`src/rtl/uart_rx_unit.sv`:
```
`default_nettype none
// ============================================================================
// Module : uart_rx_unit
// Brief  : 8N1 UART receiver with input synchroniser, one-entry holding
//          register (valid/ack), framing-error pulse and sticky overrun flag.
// Rev    : 1.0
// ============================================================================
module uart_rx_unit #(
   parameter int CLKS_PER_BIT = 5208
) (
   input  logic       clk,
   input  logic       reset,
   input  logic       uart_rx,
   output logic [7:0] rx_data,
   output logic       rx_valid,
   input  logic       rx_ack,
   output logic       frame_err,
   output logic       overrun
);

   localparam int c_cnt_w = $clog2(CLKS_PER_BIT);
   localparam int c_half  = CLKS_PER_BIT / 2;
   localparam logic [c_cnt_w-1:0] c_start_last = c_cnt_w'(c_half - 1);
   localparam logic [c_cnt_w-1:0] c_bit_last   = c_cnt_w'(CLKS_PER_BIT - 1);

   typedef enum logic [2:0] {
      ST_IDLE  = 3'd0,
      ST_START = 3'd1,
      ST_DATA  = 3'd2,
      ST_STOP  = 3'd3,
      ST_BREAK = 3'd4
   } state_t;

   logic               r_sync1;
   logic               r_sync2;
   logic               r_rx_s;
   state_t             r_state;
   state_t             w_state_n;
   logic [c_cnt_w-1:0] r_cnt;
   logic [c_cnt_w-1:0] w_cnt_n;
   logic [2:0]         r_idx;
   logic [2:0]         w_idx_n;
   logic [7:0]         r_sh;
   logic [7:0]         w_sh_n;
   logic [7:0]         r_data;
   logic [7:0]         w_data_n;
   logic               r_valid;
   logic               w_valid_n;
   logic               r_ferr;
   logic               w_ferr_n;
   logic               r_ovr;
   logic               w_ovr_n;

   // Two metastability flops, then rx_s as the single registered sample point.
   always_ff @(posedge clk) begin
      if (!reset) begin
         r_sync1 <= 1'b1;
         r_sync2 <= 1'b1;
         r_rx_s  <= 1'b1;
      end else begin
         r_sync1 <= uart_rx;
         r_sync2 <= r_sync1;
         r_rx_s  <= r_sync2;
      end
   end

   always_ff @(posedge clk) begin
      if (!reset) begin
         r_state <= ST_IDLE;
         r_cnt   <= '0;
         r_idx   <= 3'd0;
         r_sh    <= 8'h00;
         r_data  <= 8'h00;
         r_valid <= 1'b0;
         r_ferr  <= 1'b0;
         r_ovr   <= 1'b0;
      end else begin
         r_state <= w_state_n;
         r_cnt   <= w_cnt_n;
         r_idx   <= w_idx_n;
         r_sh    <= w_sh_n;
         r_data  <= w_data_n;
         r_valid <= w_valid_n;
         r_ferr  <= w_ferr_n;
         r_ovr   <= w_ovr_n;
      end
   end

   always_comb begin
      w_state_n = r_state;
      w_cnt_n   = r_cnt;
      w_idx_n   = r_idx;
      w_sh_n    = r_sh;
      w_data_n  = r_data;
      w_valid_n = r_valid;
      w_ferr_n  = 1'b0;
      w_ovr_n   = r_ovr;

      // An ack frees the holding register; a coinciding good frame reloads it below.
      if (rx_ack && r_valid) begin
         w_valid_n = 1'b0;
         w_ovr_n   = 1'b0;
      end

      case (r_state)
         ST_IDLE: begin
            if (!r_rx_s) begin
               w_state_n = ST_START;
               w_cnt_n   = '0;
            end
         end
         ST_START: begin
            if (r_cnt == c_start_last) begin
               w_cnt_n = '0;
               w_idx_n = 3'd0;
               w_state_n = r_rx_s ? ST_IDLE : ST_DATA;
            end else begin
               w_cnt_n = r_cnt + 1'b1;
            end
         end
         ST_DATA: begin
            if (r_cnt == c_bit_last) begin
               w_cnt_n       = '0;
               w_sh_n[r_idx] = r_rx_s;
               if (r_idx == 3'd7) begin
                  w_state_n = ST_STOP;
               end else begin
                  w_idx_n = r_idx + 3'd1;
               end
            end else begin
               w_cnt_n = r_cnt + 1'b1;
            end
         end
         ST_STOP: begin
            if (r_cnt == c_bit_last) begin
               w_cnt_n = '0;
               if (r_rx_s) begin
                  if (!r_valid || rx_ack) begin
                     w_data_n  = r_sh;
                     w_valid_n = 1'b1;
                  end else begin
                     w_ovr_n = 1'b1;
                  end
                  w_state_n = ST_IDLE;
               end else begin
                  w_ferr_n  = 1'b1;
                  w_state_n = ST_BREAK;
               end
            end else begin
               w_cnt_n = r_cnt + 1'b1;
            end
         end
         ST_BREAK: begin
            // A held-low line must return high before another start is accepted.
            if (r_rx_s) begin
               w_state_n = ST_IDLE;
            end
         end
         default: begin
            w_state_n = ST_IDLE;
         end
      endcase
   end

   assign rx_data   = r_data;
   assign rx_valid  = r_valid;
   assign frame_err = r_ferr;
   assign overrun   = r_ovr;

endmodule
`default_nettype wire

```
`config.mk`:
```
export PLATFORM = ihp-sg13g2
export DESIGN_NAME = uart_rx_unit
export DESIGN_NICKNAME = d
export VERILOG_FILES = /design/src/rtl/uart_rx_unit.sv
export SDC_FILE = /design/constraint.sdc
export NUM_CORES = 1
export LEC_CHECK = 0
export ABC_CLOCK_PERIOD_IN_PS = 3400
export BUFFER_PORTS_ARGS = -buffer_cell sg13g2_buf_4
export CORE_MARGIN = 20
export CORE_UTILIZATION = 55
export CTS_CLUSTER_SIZE = 8
export DETAILED_ROUTE_END_ITERATION = 8
export PLACE_DENSITY = 0.75
export SYNTH_ARGS = -nofsm -noshare
export SYNTH_HDL_FRONTEND = slang
export SYNTH_SLANG_ARGS = --single-unit
```
`constraint.sdc`:
```
create_clock -name clk -period 3.4 [get_ports clk]
set_input_delay 0.17 -clock clk [delete_from_list [all_inputs] [get_ports clk]]
set_output_delay 0.17 -clock clk [all_outputs]
set_load 0.02 [all_outputs]
```
`ihp-sg13g2_excerpts/config.mk`:
```
# Some lines of ihp-sg13g2/config.mk
# The design's config.mk overrides what is set with ?=.
export DONT_USE_CELLS += \
sg13g2_lgcp_1 \
sg13g2_sighold \
sg13g2_slgcp_1 \
sg13g2_dfrbp_2
export CORE_MARGIN ?= 17.5
export PLACE_DENSITY ?= 0.65
export MIN_ROUTING_LAYER    ?= Metal2
export MAX_ROUTING_LAYER    ?= Metal5
```
`ihp-sg13g2_excerpts/tech.lef`:
```
# Some lines of ihp-sg13g2/lef/sg13g2_tech.lef
LAYER Metal2
  TYPE ROUTING ;
  DIRECTION VERTICAL ;
  PITCH 0.48 ;
  WIDTH 0.20 ;
END Metal2
LAYER Metal3
  TYPE ROUTING ;
  DIRECTION HORIZONTAL ;
  PITCH 0.42 ;
  WIDTH 0.20 ;
END Metal3
LAYER Metal4
  TYPE ROUTING ;
  DIRECTION VERTICAL ;
  PITCH 0.48 ;
  WIDTH 0.20 ;
END Metal4
LAYER Metal5
  TYPE ROUTING ;
  DIRECTION HORIZONTAL ;
  PITCH 0.42 ;
  WIDTH 0.20 ;
END Metal5
# Some lines of ihp-sg13g2/lef/sg13g2_stdcell.lef
SITE CoreSite
  CLASS CORE ;
  SIZE 0.48 BY 3.78 ;
END CoreSite
```
`ihp-sg13g2_excerpts/setRC.tcl`:
```
# Some lines of ihp-sg13g2/setRC.tcl
# kohm/um and pF/um, for estimates until the routed wires are extracted.
set_layer_rc -layer Metal2 -resistance 2.53519E-03 -capacitance 1.69121E-04
set_layer_rc -layer Metal3 -resistance 1.54329E-03 -capacitance 1.82832E-04
set_layer_rc -layer Metal4 -resistance 6.31424E-04 -capacitance 1.66454E-04
set_layer_rc -layer Metal5 -resistance 6.84051E-04 -capacitance 8.57431E-05
set_wire_rc -signal -resistance 2.07259E-03 -capacitance 1.73072E-04
set_wire_rc -clock -resistance 2.48603E-03 -capacitance 1.44812E-04
```
`ihp-sg13g2_excerpts/cells.lib`:
```
/* An excerpt, not the whole library; the values are those that the flow read. Cells: for some kinds
   of gate, the type with the most instances after synthesis of the first run. Some cells of the
   worst setup path after layout of the first run are included. Delay tables are given for some arcs
   of that path, cut to the rows and columns near its slews and loads. Of an arc's conditions, only
   those that set its delay on the path are kept. Further tables are examples, with their first few
   index points only. Everything else is left out. */
/* ihp-sg13g2/lib/sg13g2_stdcell_typ_1p20V_25C.lib */
library (sg13g2_stdcell_typ_1p20V_25C) {
  delay_model : table_lookup;
  capacitive_load_unit (1,pf);
  leakage_power_unit : "1pW";
  time_unit : "1ns";
  voltage_unit : "1V";
  input_threshold_pct_fall : 50;
  input_threshold_pct_rise : 50;
  nom_temperature : 25;
  nom_voltage : 1.2;
  output_threshold_pct_fall : 50;
  output_threshold_pct_rise : 50;
  slew_lower_threshold_pct_fall : 20;
  slew_lower_threshold_pct_rise : 20;
  slew_upper_threshold_pct_fall : 80;
  slew_upper_threshold_pct_rise : 80;
  operating_conditions (sg13g2_stdcell_typ_1p20V_25C) {
    process : 1;
    temperature : 25;
    voltage : 1.2;
  }
  power_lut_template (POWER_7x7ds1) {
    variable_1 : input_transition_time;
    variable_2 : total_output_net_capacitance;
  }
  lu_table_template (TIMING_DELAY_7x7ds1) {
    variable_1 : input_net_transition;
    variable_2 : total_output_net_capacitance;
  }
  power_lut_template (passive_POWER_7x1ds1) {
    variable_1 : input_transition_time;
  }
  cell (sg13g2_and2_1) {
    area : 9.072;
    cell_leakage_power : 137.61;
    pin (X) {
      direction : "output";
      function : "(A*B)";
      timing () {
        related_pin : "B";
        timing_sense : positive_unate;
        timing_type : combinational;
        cell_rise (TIMING_DELAY_7x7ds1) {
          index_1 ("0.0186, 0.0966, 0.174");
          index_2 ("0.001, 0.0234");
          values ( \
            "0.0708644, 0.139707", \
            "0.101782, 0.171414", \
            "0.12286, 0.19369" \
          );
        }
      }
    }
    pin (A) {
      direction : "input";
      capacitance : 0.00254256;
    }
    pin (B) {
      direction : "input";
      capacitance : 0.00253612;
    }
  }
  cell (sg13g2_dfrbpq_1) {
    area : 48.9888;
    cell_leakage_power : 510.516;
    pin (Q) {
      direction : "output";
      function : "IQ";
      timing () {
        related_pin : "CLK";
        timing_sense : non_unate;
        timing_type : rising_edge;
        cell_rise (TIMING_DELAY_7x7ds1) {
          index_1 ("0.0186, 0.0966");
          index_2 ("0.0234, 0.039, 0.0648");
          values ( \
            "0.221556, 0.264872, 0.336742", \
            "0.259702, 0.303134, 0.374646" \
          );
        }
      }
    }
    pin (CLK) {
      direction : "input";
      capacitance : 0.00276968;
      internal_power () {
        rise_power (passive_POWER_7x1ds1) {
          index_1 ("0.0186, 0.0966, 0.174");
          values ( \
            "0.0110468, 0.0106605, 0.0106869" \
          );
        }
      }
    }
    pin (D) {
      direction : "input";
      capacitance : 0.00141962;
    }
    pin (RESET_B) {
      direction : "input";
      capacitance : 0.00508666;
    }
    ff (IQ,IQN) {
      clear : "RESET_B'";
      clocked_on : "CLK";
      next_state : "D";
    }
  }
  cell (sg13g2_mux2_1) {
    area : 18.144;
    cell_leakage_power : 246.339;
    pin (X) {
      direction : "output";
      function : "(!S*A0)+(S*A1)";
      timing () {
        related_pin : "S";
        timing_sense : negative_unate;
        timing_type : combinational;
        when : "(A0 * !A1)";
        cell_rise (TIMING_DELAY_7x7ds1) {
          index_1 ("0.174, 0.3294, 0.6408");
          index_2 ("0.001, 0.0234, 0.039");
          values ( \
            "0.169573, 0.238893, 0.282511", \
            "0.198968, 0.268352, 0.312032", \
            "0.239616, 0.309238, 0.352924" \
          );
        }
      }
      internal_power () {
        related_pin : "S";
        rise_power (POWER_7x7ds1) {
          index_1 ("0.0186, 0.0966");
          index_2 ("0.001, 0.0234");
          values ( \
            "0.00907677, 0.00945737", \
            "0.00898543, 0.00934673" \
          );
        }
      }
    }
    pin (A0) {
      direction : "input";
      capacitance : 0.00278055;
    }
    pin (A1) {
      direction : "input";
      capacitance : 0.00288461;
    }
    pin (S) {
      direction : "input";
      capacitance : 0.00505031;
    }
  }
  cell (sg13g2_nand3_1) {
    area : 9.072;
    cell_leakage_power : 87.1848;
    pin (Y) {
      direction : "output";
      function : "!(A*B*C)";
      timing () {
        related_pin : "A";
        timing_sense : negative_unate;
        timing_type : combinational;
        cell_fall (TIMING_DELAY_7x7ds1) {
          index_1 ("0.0186, 0.0966, 0.174, 0.3294");
          index_2 ("0.0234, 0.039");
          values ( \
            "0.180243, 0.273306", \
            "0.217081, 0.310674", \
            "0.252329, 0.347774", \
            "0.311207, 0.416124" \
          );
        }
      }
    }
    pin (A) {
      direction : "input";
      capacitance : 0.00287977;
    }
    pin (B) {
      direction : "input";
      capacitance : 0.00300949;
    }
    pin (C) {
      direction : "input";
      capacitance : 0.00297917;
    }
  }
  cell (sg13g2_nand4_1) {
    area : 10.8864;
    pin (Y) {
      direction : "output";
      function : "!(A*B*C*D)";
      timing () {
        related_pin : "B";
        timing_sense : negative_unate;
        timing_type : combinational;
        cell_fall (TIMING_DELAY_7x7ds1) {
          index_1 ("0.3294, 0.6408");
          index_2 ("0.039, 0.0648, 0.108");
          values ( \
            "0.495835, 0.701153, 1.0408", \
            "0.602686, 0.821321, 1.16821" \
          );
        }
      }
    }
    pin (A) {
      direction : "input";
      capacitance : 0.00287103;
    }
    pin (B) {
      direction : "input";
      capacitance : 0.00301034;
    }
    pin (C) {
      direction : "input";
      capacitance : 0.00302907;
    }
    pin (D) {
      direction : "input";
      capacitance : 0.00299934;
    }
  }
  cell (sg13g2_nor2_1) {
    area : 7.2576;
    cell_leakage_power : 82.9235;
    pin (Y) {
      direction : "output";
      function : "!(A+B)";
    }
    pin (A) {
      direction : "input";
      capacitance : 0.00304068;
    }
    pin (B) {
      direction : "input";
      capacitance : 0.00291906;
    }
  }
  cell (sg13g2_nor4_2) {
    area : 21.7728;
    pin (Y) {
      direction : "output";
      function : "!(A+B+C+D)";
      timing () {
        related_pin : "A";
        timing_sense : negative_unate;
        timing_type : combinational;
        cell_rise (TIMING_DELAY_7x7ds1) {
          index_1 ("0.174, 0.3294");
          index_2 ("0.001, 0.0468");
          values ( \
            "0.153314, 0.431654", \
            "0.175937, 0.465974" \
          );
        }
      }
    }
    pin (A) {
      direction : "input";
      capacitance : 0.00575888;
    }
    pin (B) {
      direction : "input";
      capacitance : 0.00571716;
    }
    pin (C) {
      direction : "input";
      capacitance : 0.00567206;
    }
    pin (D) {
      direction : "input";
      capacitance : 0.00553397;
    }
  }
}
```
The excerpt's cells in the synthesized netlist of the first run

Cells by type:

| cell type                     | number | area of all instances (um^2) |
|---|---|---|
| dfrbpq_1                      | 41     | 2008.5 |
| nor2_1                        | 25     | 181.4 |
| mux2_1                        | 18     | 326.6 |
| and2_1                        | 18     | 163.3 |
| nand3_1                       | 14     | 127.0 |
| nand4_1                       | 9      | 98.0 |
| nor4_2                        | 2      | 43.5 |
| types not in the excerpt (24) | 95     | 928.8 |
| all cells                     | 222    | 3877.2 |

Cell delays on the worst setup path of the routed design of the first run

Loads are pin plus wire capacitance. Wire resistance can move a delay away from a plain table lookup.

Path type: reg2reg
Launch clock arrival: 0.2265 ns

Arcs:

| cell type | arc    | edge in and out | input wire delay (ns) | input transition (ns) | fanout | load (pF) | arc delay (ns) |
|---|---|---|---|---|---|---|---|
| dfrbpq_1  | CLK->Q | rise->rise      | 0.0000                | 0.0416                | 6      | 0.0248    | 0.2365 |
| nand3_1   | A->Y   | rise->fall      | 0.0003                | 0.1065                | 5      | 0.0238    | 0.2238 |
| nor4_2    | A->Y   | fall->rise      | 0.0002                | 0.2148                | 8      | 0.0336    | 0.3592 |
| nand4_1   | B->Y   | rise->fall      | 0.0007                | 0.3318                | 8      | 0.0547    | 0.6207 |
| mux2_1    | S->X   | fall->rise      | 0.0014                | 0.6182                | 1      | 0.0059    | 0.2520 |
| and2_1    | B->X   | rise->rise      | 0.0001                | 0.0502                | 1      | 0.0037    | 0.0917 |

Data arrival time: 2.0129 ns
Data required time: 3.5153 ns
Slack: 1.5024 ns

==> results of run 1 <==
[synth_stat cells, types with 2 or more instances]
library cell  number  area [um2]
a21o_1             3        38.1
a21oi_1            7        63.5
a22oi_1            4        43.4
and2_1            18         163
and3_1             2        25.4
buf_1              6        43.5
dfrbpq_1          41        2010
inv_1             12        65.3
mux2_1            18         327
nand2_1           10        72.6
nand2b_1           8        72.6
nand3_1           14         127
nand4_1            9        98.0
nor2_1            25         181
nor2b_1            2        18.1
nor3_1            10        90.7
nor4_2             2        43.5
o21ai_1            6        54.4
or2_1              2        18.1
or2_2              2        21.8
or4_1              4        58.1
xnor2_1            3        43.5
xor2_1             6        87.1
[logic make-up (layout without fill, tap and decap cells)]
logic type	after synthesis	count (layout)	synth area share
AND/OR/NAND/NOR	111	111	0.265
flip-flops	41	41	0.518
AO/OA/AOI/OAI	22	22	0.0589
buffers and inverters	20	51	0.0379
multiplexers	18	18	0.0842
XOR/XNOR	9	9	0.0337
other	1	41	0.00187
[registers in the layout, indices dropped and copies added (netlist names), 3 cells and up]
signal / count
r_sh: 8
rx_data: 8
r_cnt: 13
r_idx: 3
r_state: 3
[worst paths after layout]
kind / start / end
max: r_cnt[0]$_SDFFE_PN0P_ / rx_data[3]$_SDFFE_PN0P_
min: uart_rx / r_sync1$_SDFF_PN1_
min reg2reg: r_sync1$_SDFF_PN1_ / r_sync2$_SDFF_PN1_
max reg2reg: r_cnt[0]$_SDFFE_PN0P_ / rx_data[3]$_SDFFE_PN0P_
[area by class of cell]
type	count	area, um2	area share
Tie cell	41	298	0.0658
Inverter	12	65.3	0.0144
Clock inverter	7	38.1	0.00842
Sequential cell	41	2010	0.444
Timing Repair Buffer	23	269	0.0594
Clock buffer	9	131	0.0289
Multi-Input combinational cell	160	1710	0.379
[where the power goes]
part | switching [mW] | internal [mW] | total (mW)
registers | 0.000754 | 0.649 | 0.650
clock network | 0.110 | 0.103 | 0.213
logic | 0.0147 | 0.00551 | 0.0202
total | 0.125 | 0.758 | 0.883
[routing by layer]
| metal | GRT usage | wire (um) | vias up |
|---|---|---|---|
| Metal1 | - | - | 893 |
| Metal2 | 0.138 | 2930 | 680 |
| Metal3 | 0.0877 | 2550 | 29 |
| Metal4 | 0.000907 | 127 | 0 |
| Metal5 | 0 | 0 | - |
[worst max-delay path, cell delays in order, from the launching register on]
cell and delay [ns]:
dfrbpq_1 0.24, nand3_1 0.22, nor4_2 0.36, nand4_1 0.62, mux2_1 0.25, and2_1 0.09
==> out/qor.csv, run 1 <==
metric,value,unit
peak supply drop,1.54,mV
RSZ-0062 raised after global routing,no,
drt pass-1 iters,4,
Hold Path Cell Cnt,2,
Worst Max-Slew Pin Slew,0.618,ns
Max Slew Vio Count,0,
final worst setup slack,1.50,ns
Worst Skew,0.00430,ns
Final Hold Vio Count,0,
dpl ws,1.52,ns
H-tree Lvls,3,
Antenna diodes,0,
post-route insts no fill,293,
#FFs+latches synth,41,
Slew HR,0.753,
GRT Util Overall,0.0551,
DRT Wirelength,5610,um
GP Congestion,0.472,
highest clock rate,527,MHz
largest net degree at the start of global routing,9,
Layout Utilization,0.682,
P per Cell Area,195,nW/um2
Filler cells,326,
DR WL/cell,19.1,um
Clock Sinks,41,
initial antenna violation count,0,
Die X,124,um
WP data arrival,2.01,ns
max-fanout violation count,0,
final antenna-violating net count,0,
top-level I/O count,15,
Post-Synthesis Cell Area,3880,um2
post-layout min period,1.90,ns
Startpoint Class,flip-flop,
TritonCTS buffer count,9,
register area share after synthesis,0.518,
"Setup violations, final",0,
class of the worst hold path,primary input to flip-flop,
Min Hold Slack,0.0986,ns
Post-CTS Hold Buffers,0,
post-placement cell count,277,
reg2reg setup slack,1.50,ns
Syn Area/Cell,17.5,um2
Max Cap Violations,0,
first-pass GRT wire length,9560,um
DRC Markers,0,
Netlist cell types,31,
clk root buf,buf_4,
Crit path required time,3.52,ns
Floorplan Core Area,6630,um2
Critical Path End Type,flip-flop,
worst reg2reg path depth,5,
placed cell area,4350,um2
GRT overflow,0,
Synth Warn #,1,
port buffer count,14,
Setup Buffers After CTS,0,
crit path max fanout,8,
CTS resizes,0,
Die Y,124,um
DP HPWL,4340,um
clock slew at reported path FFs,0.04,ns
Initial Util,0.585,
Design Power,0.883,mW
fin crit share,0.558,
"commonest non-fill, non-tap cells in the layout","dfrbpq_1 (41), tiehi (41), nor2_1 (25)",
Cells after Synth,222,
kind of critical path,flip-flop to flip-flop,
prevailing post-synth register cell,dfrbpq_1,
Layout area overhead,16.7,%
DR vias/cell,5.47,
Core Rows,21,
Longest Clk Path Bufs,2,
CTS tree,built,
Final nets,292,
vias in the first global route,1669,
# Taps,0,
die area,15400,um2
"Design Area, Final",4520,um2
outcome,completed,
worst skew pair latency,0.23,ns
Sum Neg Setup Slack,0,ns
Leak,152,nW
vias,1602,
Iter 0 DRT Violations,82,
share of cells above drive strength 1,0.0956,
Note: power is estimated with default switching activity, not from simulation.
==> inputs of run 2 (changes only) <==
- ABC_AREA: unset -> 1
- ABC_CLOCK_PERIOD_IN_PS: 3400 -> 1500
- CORE_UTILIZATION: 55 -> 54
- PLACE_DENSITY: 0.75 -> 0.77
- clock period: 3.4 -> 1.5 ns (I/O delays scaled with it)
==> out/qor.csv, run 2 <==
metric,value,unit,change
#FFs+latches synth,41,,unchanged
vias in the first global route,1910,,+14%
clk root buf,buf_4,,
# Taps,0,,unchanged
RSZ-0062 raised after global routing,no,,
Critical Path Slowest Stage Cell,dfrbpq_1,,
Netlist cell types,28,,-9.7%
register area share after synthesis,0.504,,-0.0144
worst skew pair latency,0.23,ns,about the same
class of the worst hold path,primary input to flip-flop,,
Leak,169,nW,+11%
largest cells by area after synthesis,"dfrbpq_1 (50%), nand2_1 (6.9%), a21oi_1 (6.8%)",,
Core Rows,22,,+4.8%
Clock Sinks,41,,unchanged
Synth top area share,0.504,,-0.0144
post-route insts no fill,344,,+17%
"Design Area, Final",4690,um2,+3.7%
largest area contributor in the netlist,dfrbpq_1,,
post-synthesis simple-gate area fraction,0.292,,+0.0267
Synth Warn #,1,,unchanged
Final Hold Vio Count,0,,unchanged
max-fanout violation count,0,,unchanged
DR WL/cell,18.1,um,-5.3%
Cells after Synth,268,,+21%
Layout area overhead,17.6,%,
post-synthesis xor/xnor area fraction,0.00728,,-0.0264
Die Y,126,um,+1.6%
GP Congestion,0.472,,about the same
crit path max fanout,7,,-1
kind of critical path,flip-flop to flip-flop,,
Sum Neg Setup Slack,0,ns,unchanged
outcome,completed,,
prevailing post-synth register cell,dfrbpq_1,,
first-pass GRT wire length,10500,um,+9.9%
DRC Markers,0,,unchanged
die area,15900,um2,+3.2%
Worst Skew,0.00531,ns,+0.00101 ns
Reg with most FFs,r_cnt,,
top-level I/O count,15,,unchanged
DRT Wirelength,6230,um,+11%
Floorplan Core Area,7110,um2,+7.2%
max FFs per register,13,,unchanged
Antenna diodes,0,,unchanged
port buffer count,14,,unchanged
Worst Max-Slew Pin Slew,0.261,ns,-0.357 ns
clock slew at reported path FFs,0.04,ns,about the same
Max Cap Violations,0,,unchanged
Startpoint Class,flip-flop,,
DP HPWL,4760,um,+9.6%
Initial Util,0.561,,-0.0236
Die X,126,um,+1.6%
mux cell area share after synthesis,0,,-0.0842
fin crit share,0.888,,+0.330
TritonCTS buffer count,9,,unchanged
Design Power,2.35,mW,+170%
share of cells above drive strength 1,0.157,,+0.0614
post-synthesis compound-gate area fraction,0.116,,+0.0575
GRT overflow,0,,unchanged
"commonest non-fill, non-tap cells in the layout","dfrbpq_1 (41), tiehi (41), nand2_1 (38)",,
"count leader, synth",dfrbpq_1,,
post-layout min period,1.33,ns,-0.565 ns
"Setup violations, final",0,,unchanged
post-placement cell count,326,,+18%
drt pass-1 iters,4,,unchanged
largest family of logic cells by synthesized area,simple AND/OR/NAND/NOR gates,,
initial antenna violation count,0,,unchanged
peak supply drop,6.20,mV,+300%
Final nets,343,,+17%
Slew HR,0.896,,+0.142
crit path cell chain,"inv_4, nand4_1, nor2_2, nand2_2, inv_2, nand2_2, nor2_2, buf_1, o21ai_1, a21oi_1",,
reg2reg setup slack,0.17,ns,-1.33 ns
GRT Util Overall,0.0588,,+0.00372
Filler cells,369,,+13%
placed cell area,4490,um2,+3.0%
Syn Area/Cell,14.9,um2,-15%
Iter 0 DRT Violations,83,,+1.2%
CTS tree,built,,
Post-Synthesis Cell Area,3990,um2,+2.9%
H-tree Lvls,3,,unchanged
P per Cell Area,500,nW/um2,+160%
"slowest stage delay, CP",0.23,ns,-0.39 ns
Max Slew Vio Count,0,,unchanged
vias,1850,,+15%
final antenna-violating net count,0,,unchanged
CTS resizes,0,,unchanged
Critical Path End Type,flip-flop,,
Longest Clk Path Bufs,2,,unchanged
highest clock rate,751,MHz,+42%
Crit path required time,1.60,ns,-1.92 ns
"top cells by count, synth","dfrbpq_1 (41), nand2_1 (38), a21oi_1 (30), inv_1 (30), nor2_1 (26)",,
largest net degree at the start of global routing,9,,unchanged
DR vias/cell,5.38,,-1.6%
WP data arrival,1.43,ns,-0.58 ns
==> run 2: critical path, delay by kind of cell (launching register included) <==
kind / cells / cell delay [ns]
DFF: 1 / 0.23
and+or+nand+nor: 5 / 0.55
buffers and inverters: 3 / 0.28
AOI/OAI and AO/OA: 2 / 0.16
==> run 2: repair_timing <==
action | 4_1_cts | 5_1_grt
hold buffers | 1 | 1
hold endpoints to repair | 1 | 1
setup buffers | 0 | 0
==> run 2: final cells by class <==
type | instances | area [um2] | area share
sequential | 41 | 2010 | 0.428
tie | 41 | 298 | 0.0635
clock buffer | 9 | 131 | 0.0279
clock inverter | 7 | 38.1 | 0.00813
timing repair buffer | 25 | 301 | 0.0642
inverter | 39 | 254 | 0.0542
multi-input combinational | 182 | 1660 | 0.354
==> run 2: cell families after synthesis <==
family / after synthesis
other: 1
and+or+nand+nor: 131
AOI/OAI and AO/OA: 49
xor gates and xnor gates: 2
buffers and inverters: 44
DFF: 41
==> run 2: worst paths after layout <==
| check | to | start | cells after the start |
|---|---|---|---|
| setup / recovery | rx_data[3]$_SDFFE_PN0P_ | r_cnt[5]$_SDFFE_PN0P_ | 10 |
| hold / removal | rx_data[1]$_SDFFE_PN0P_ | reset | 3 |
| setup reg to reg | rx_data[3]$_SDFFE_PN0P_ | r_cnt[5]$_SDFFE_PN0P_ | 10 |
| hold reg to reg | r_rx_s$_SDFF_PN1_ | r_sync2$_SDFF_PN1_ | 1 |
==> run 2: power by group <==
group	internal [mW]	switching, mW	total [mW]
clock	0.234	0.250	0.484
combinational	0.0932	0.212	0.305
sequential	1.52	0.0317	1.56
total	1.85	0.494	2.35
==> run 2: stage by stage <==
stage | setup slack (ns) | hold slack (ns) | utilization
final | 0.168 | 0.0290 | 0.660
after floorplan | 0.413 | 0.146 | -
after CTS | 0.167 | 0.00275 | 0.658
after detailed placement | 0.190 | 0.234 | 0.632
after global placement | 0.199 | 0.230 | 0.632
after global routing | 0.0634 | 0.0192 | 0.660
==> run 2: per-layer routing <==
layer	vias up	part of all wire	GRT usage	routed length [um]
Metal1	1012	-	-	-
Metal2	818	0.51	0.143	3150
Metal3	20	0.48	0.0978	2990
Metal4	0	0.015	0	93
Metal5	-	0	0	0
==> inputs of run 3 (changes only) <==
- REMOVE_ABC_BUFFERS: unset -> 1
==> out/qor.csv, run 3 (synthesis results as in run 2) <==
metric,value,unit,change
WP data arrival,1.42,ns,about the same
peak supply drop,6.68,mV,+7.8%
H-tree Lvls,3,,unchanged
class of the worst hold path,primary input to flip-flop,,
Die Y,126,um,unchanged
post-layout min period,1.31,ns,-0.0218 ns
port buffer count,14,,unchanged
DR vias/cell,5.40,,+0.49%
Floorplan Core Area,7110,um2,unchanged
CP Depth,9,,-1
Longest Clk Path Bufs,2,,unchanged
crit path cell chain,"nand2_2, nor4_2, nand2_2, inv_2, nand2_2, nor2_2, buf_1, o21ai_1, a21oi_1",,
Die X,126,um,unchanged
CP most frequent cell,nand2_2,,
kind of critical path,flip-flop to flip-flop,,
share of cells above drive strength 1,0.160,,+0.00291
Initial Util,0.561,,unchanged
vias in the first global route,1906,,-0.21%
# Taps,0,,unchanged
DR WL/cell,17.7,um,-2.5%
Core Rows,22,,unchanged
clock slew at reported path FFs,0.04,ns,about the same
crit path max fanout,7,,unchanged
Filler cells,362,,-1.9%
final worst setup slack,0.190,ns,+0.0218 ns
Max Slew Vio Count,0,,unchanged
dpl ws,0.227,ns,+0.0371 ns
GRT overflow,0,,unchanged
outcome,completed,,
"delay-heaviest family, CP",simple AND/OR/NAND/NOR gates,,
Leak,169,nW,+0.29%
DRC Markers,0,,unchanged
Clock Sinks,41,,unchanged
"commonest non-fill, non-tap cells in the layout","dfrbpq_1 (41), tiehi (41), nand2_1 (38)",,
GP Congestion,0.481,,+1.9%
max-fanout violation count,0,,unchanged
Max Cap Violations,0,,unchanged
Hold Path Cell Cnt,3,,unchanged
largest net degree at the start of global routing,9,,unchanged
worst skew pair latency,0.23,ns,about the same
"Setup violations, final",0,,unchanged
Worst Max-Slew Pin Slew,0.261,ns,-0.000549 ns
TritonCTS buffer count,9,,unchanged
final antenna-violating net count,0,,unchanged
Reg with most FFs,r_cnt,,
initial antenna violation count,0,,unchanged
max FFs per register,13,,unchanged
DRT Wirelength,6080,um,-2.5%
CP Buf/Inv Count,2,,-1
vias,1859,,+0.49%
first-pass GRT wire length,10300,um,-2.2%
CTS tree,built,,
Crit path required time,1.61,ns,about the same
DP HPWL,4660,um,-2.1%
Worst Skew,0.00620,ns,+0.000887 ns
Slew HR,0.896,,about the same
fin crit share,0.874,,-0.0146
Critical Path End Type,flip-flop,,
die area,15900,um2,unchanged
worst reg2reg path depth,9,,-1
Startpoint Class,flip-flop,,
Final nets,343,,unchanged
"slowest stage delay, CP",0.24,ns,about the same
RSZ-0062 raised after global routing,no,,
GRT Util Overall,0.0575,,-0.00129
Sum Neg Setup Slack,0,ns,unchanged
Final Hold Vio Count,0,,unchanged
highest clock rate,763,MHz,+1.7%
Iter 0 DRT Violations,94,,+13%
Antenna diodes,0,,unchanged
P per Cell Area,499,nW/um2,-0.37%
Critical Path Slowest Stage Cell,dfrbpq_1,,
drt pass-1 iters,4,,unchanged
Layout area overhead,17.6,%,about the same
top-level I/O count,15,,unchanged
clk root buf,buf_4,,
-- run 3: cell count changes in the layout (fill, tap and decap cells not counted) --
cell,delta
buf_2,+1
buf_1,-1
-- run 3: worst paths after layout --
path | from | to | slack [ns]
setup / recovery | r_cnt[4]$_SDFFE_PN0P_ | rx_data[1]$_SDFFE_PN0P_ | 0.19
hold / removal | reset | rx_data[6]$_SDFFE_PN0P_ | 0.03
setup reg to reg | r_cnt[4]$_SDFFE_PN0P_ | rx_data[1]$_SDFFE_PN0P_ | 0.19
hold reg to reg | r_sync2$_SDFF_PN1_ | r_rx_s$_SDFF_PN1_ | 0.27
-- run 3: per-layer routing --
metal,wire length [um],track usage
Metal5,0,0
Metal4,94,0.000898
Metal3,2890,0.0922
Metal2,3100,0.143
-- run 3: layout make-up --
type	instances	area [um2]	share of cell area
tie	41	298	0.0634
clock buffer	9	131	0.0279
multi-input combinational	182	1660	0.354
inverter	39	254	0.0542
timing repair buffer	25	303	0.0646
sequential	41	2010	0.428
clock inverter	7	38.1	0.00812
-- run 3: power breakdown --
group / internal (mW) / switching, mW
Combinational: 0.0932 / 0.202
Sequential: 1.52 / 0.0286
Clock: 0.234 / 0.256
Total: 1.85 / 0.486
-- run 3: per-stage QoR --
step	instance area (um2)	hold WS (ns)	power, mW	utilization	std cells
after floorplan	4220	0.146	1.79	-	303
after CTS	4690	0.0167	2.35	0.660	344
after global routing	4690	0.0140	2.45	0.660	344
after detailed placement	4490	0.238	1.86	0.632	326
after global placement	4490	0.232	1.86	0.632	326
final	4690	0.0252	2.34	0.660	344
-- run 3: what timing repair did --
item,in CTS,in global routing
endpoints found under the hold margin,2,0
setup buffers,0,0
hold buffers,2,0
resized for setup,0,0
-- run 3: worst reg2reg max path: stages (launching register included) --
cell and delay [ns]:
dfrbpq_1 0.24, nand2_2 0.08, nor4_2 0.15, nand2_2 0.13, inv_2 0.05, nand2_2 0.07, nor2_2 0.15, buf_1 0.16
o21ai_1 0.09, a21oi_1 0.07
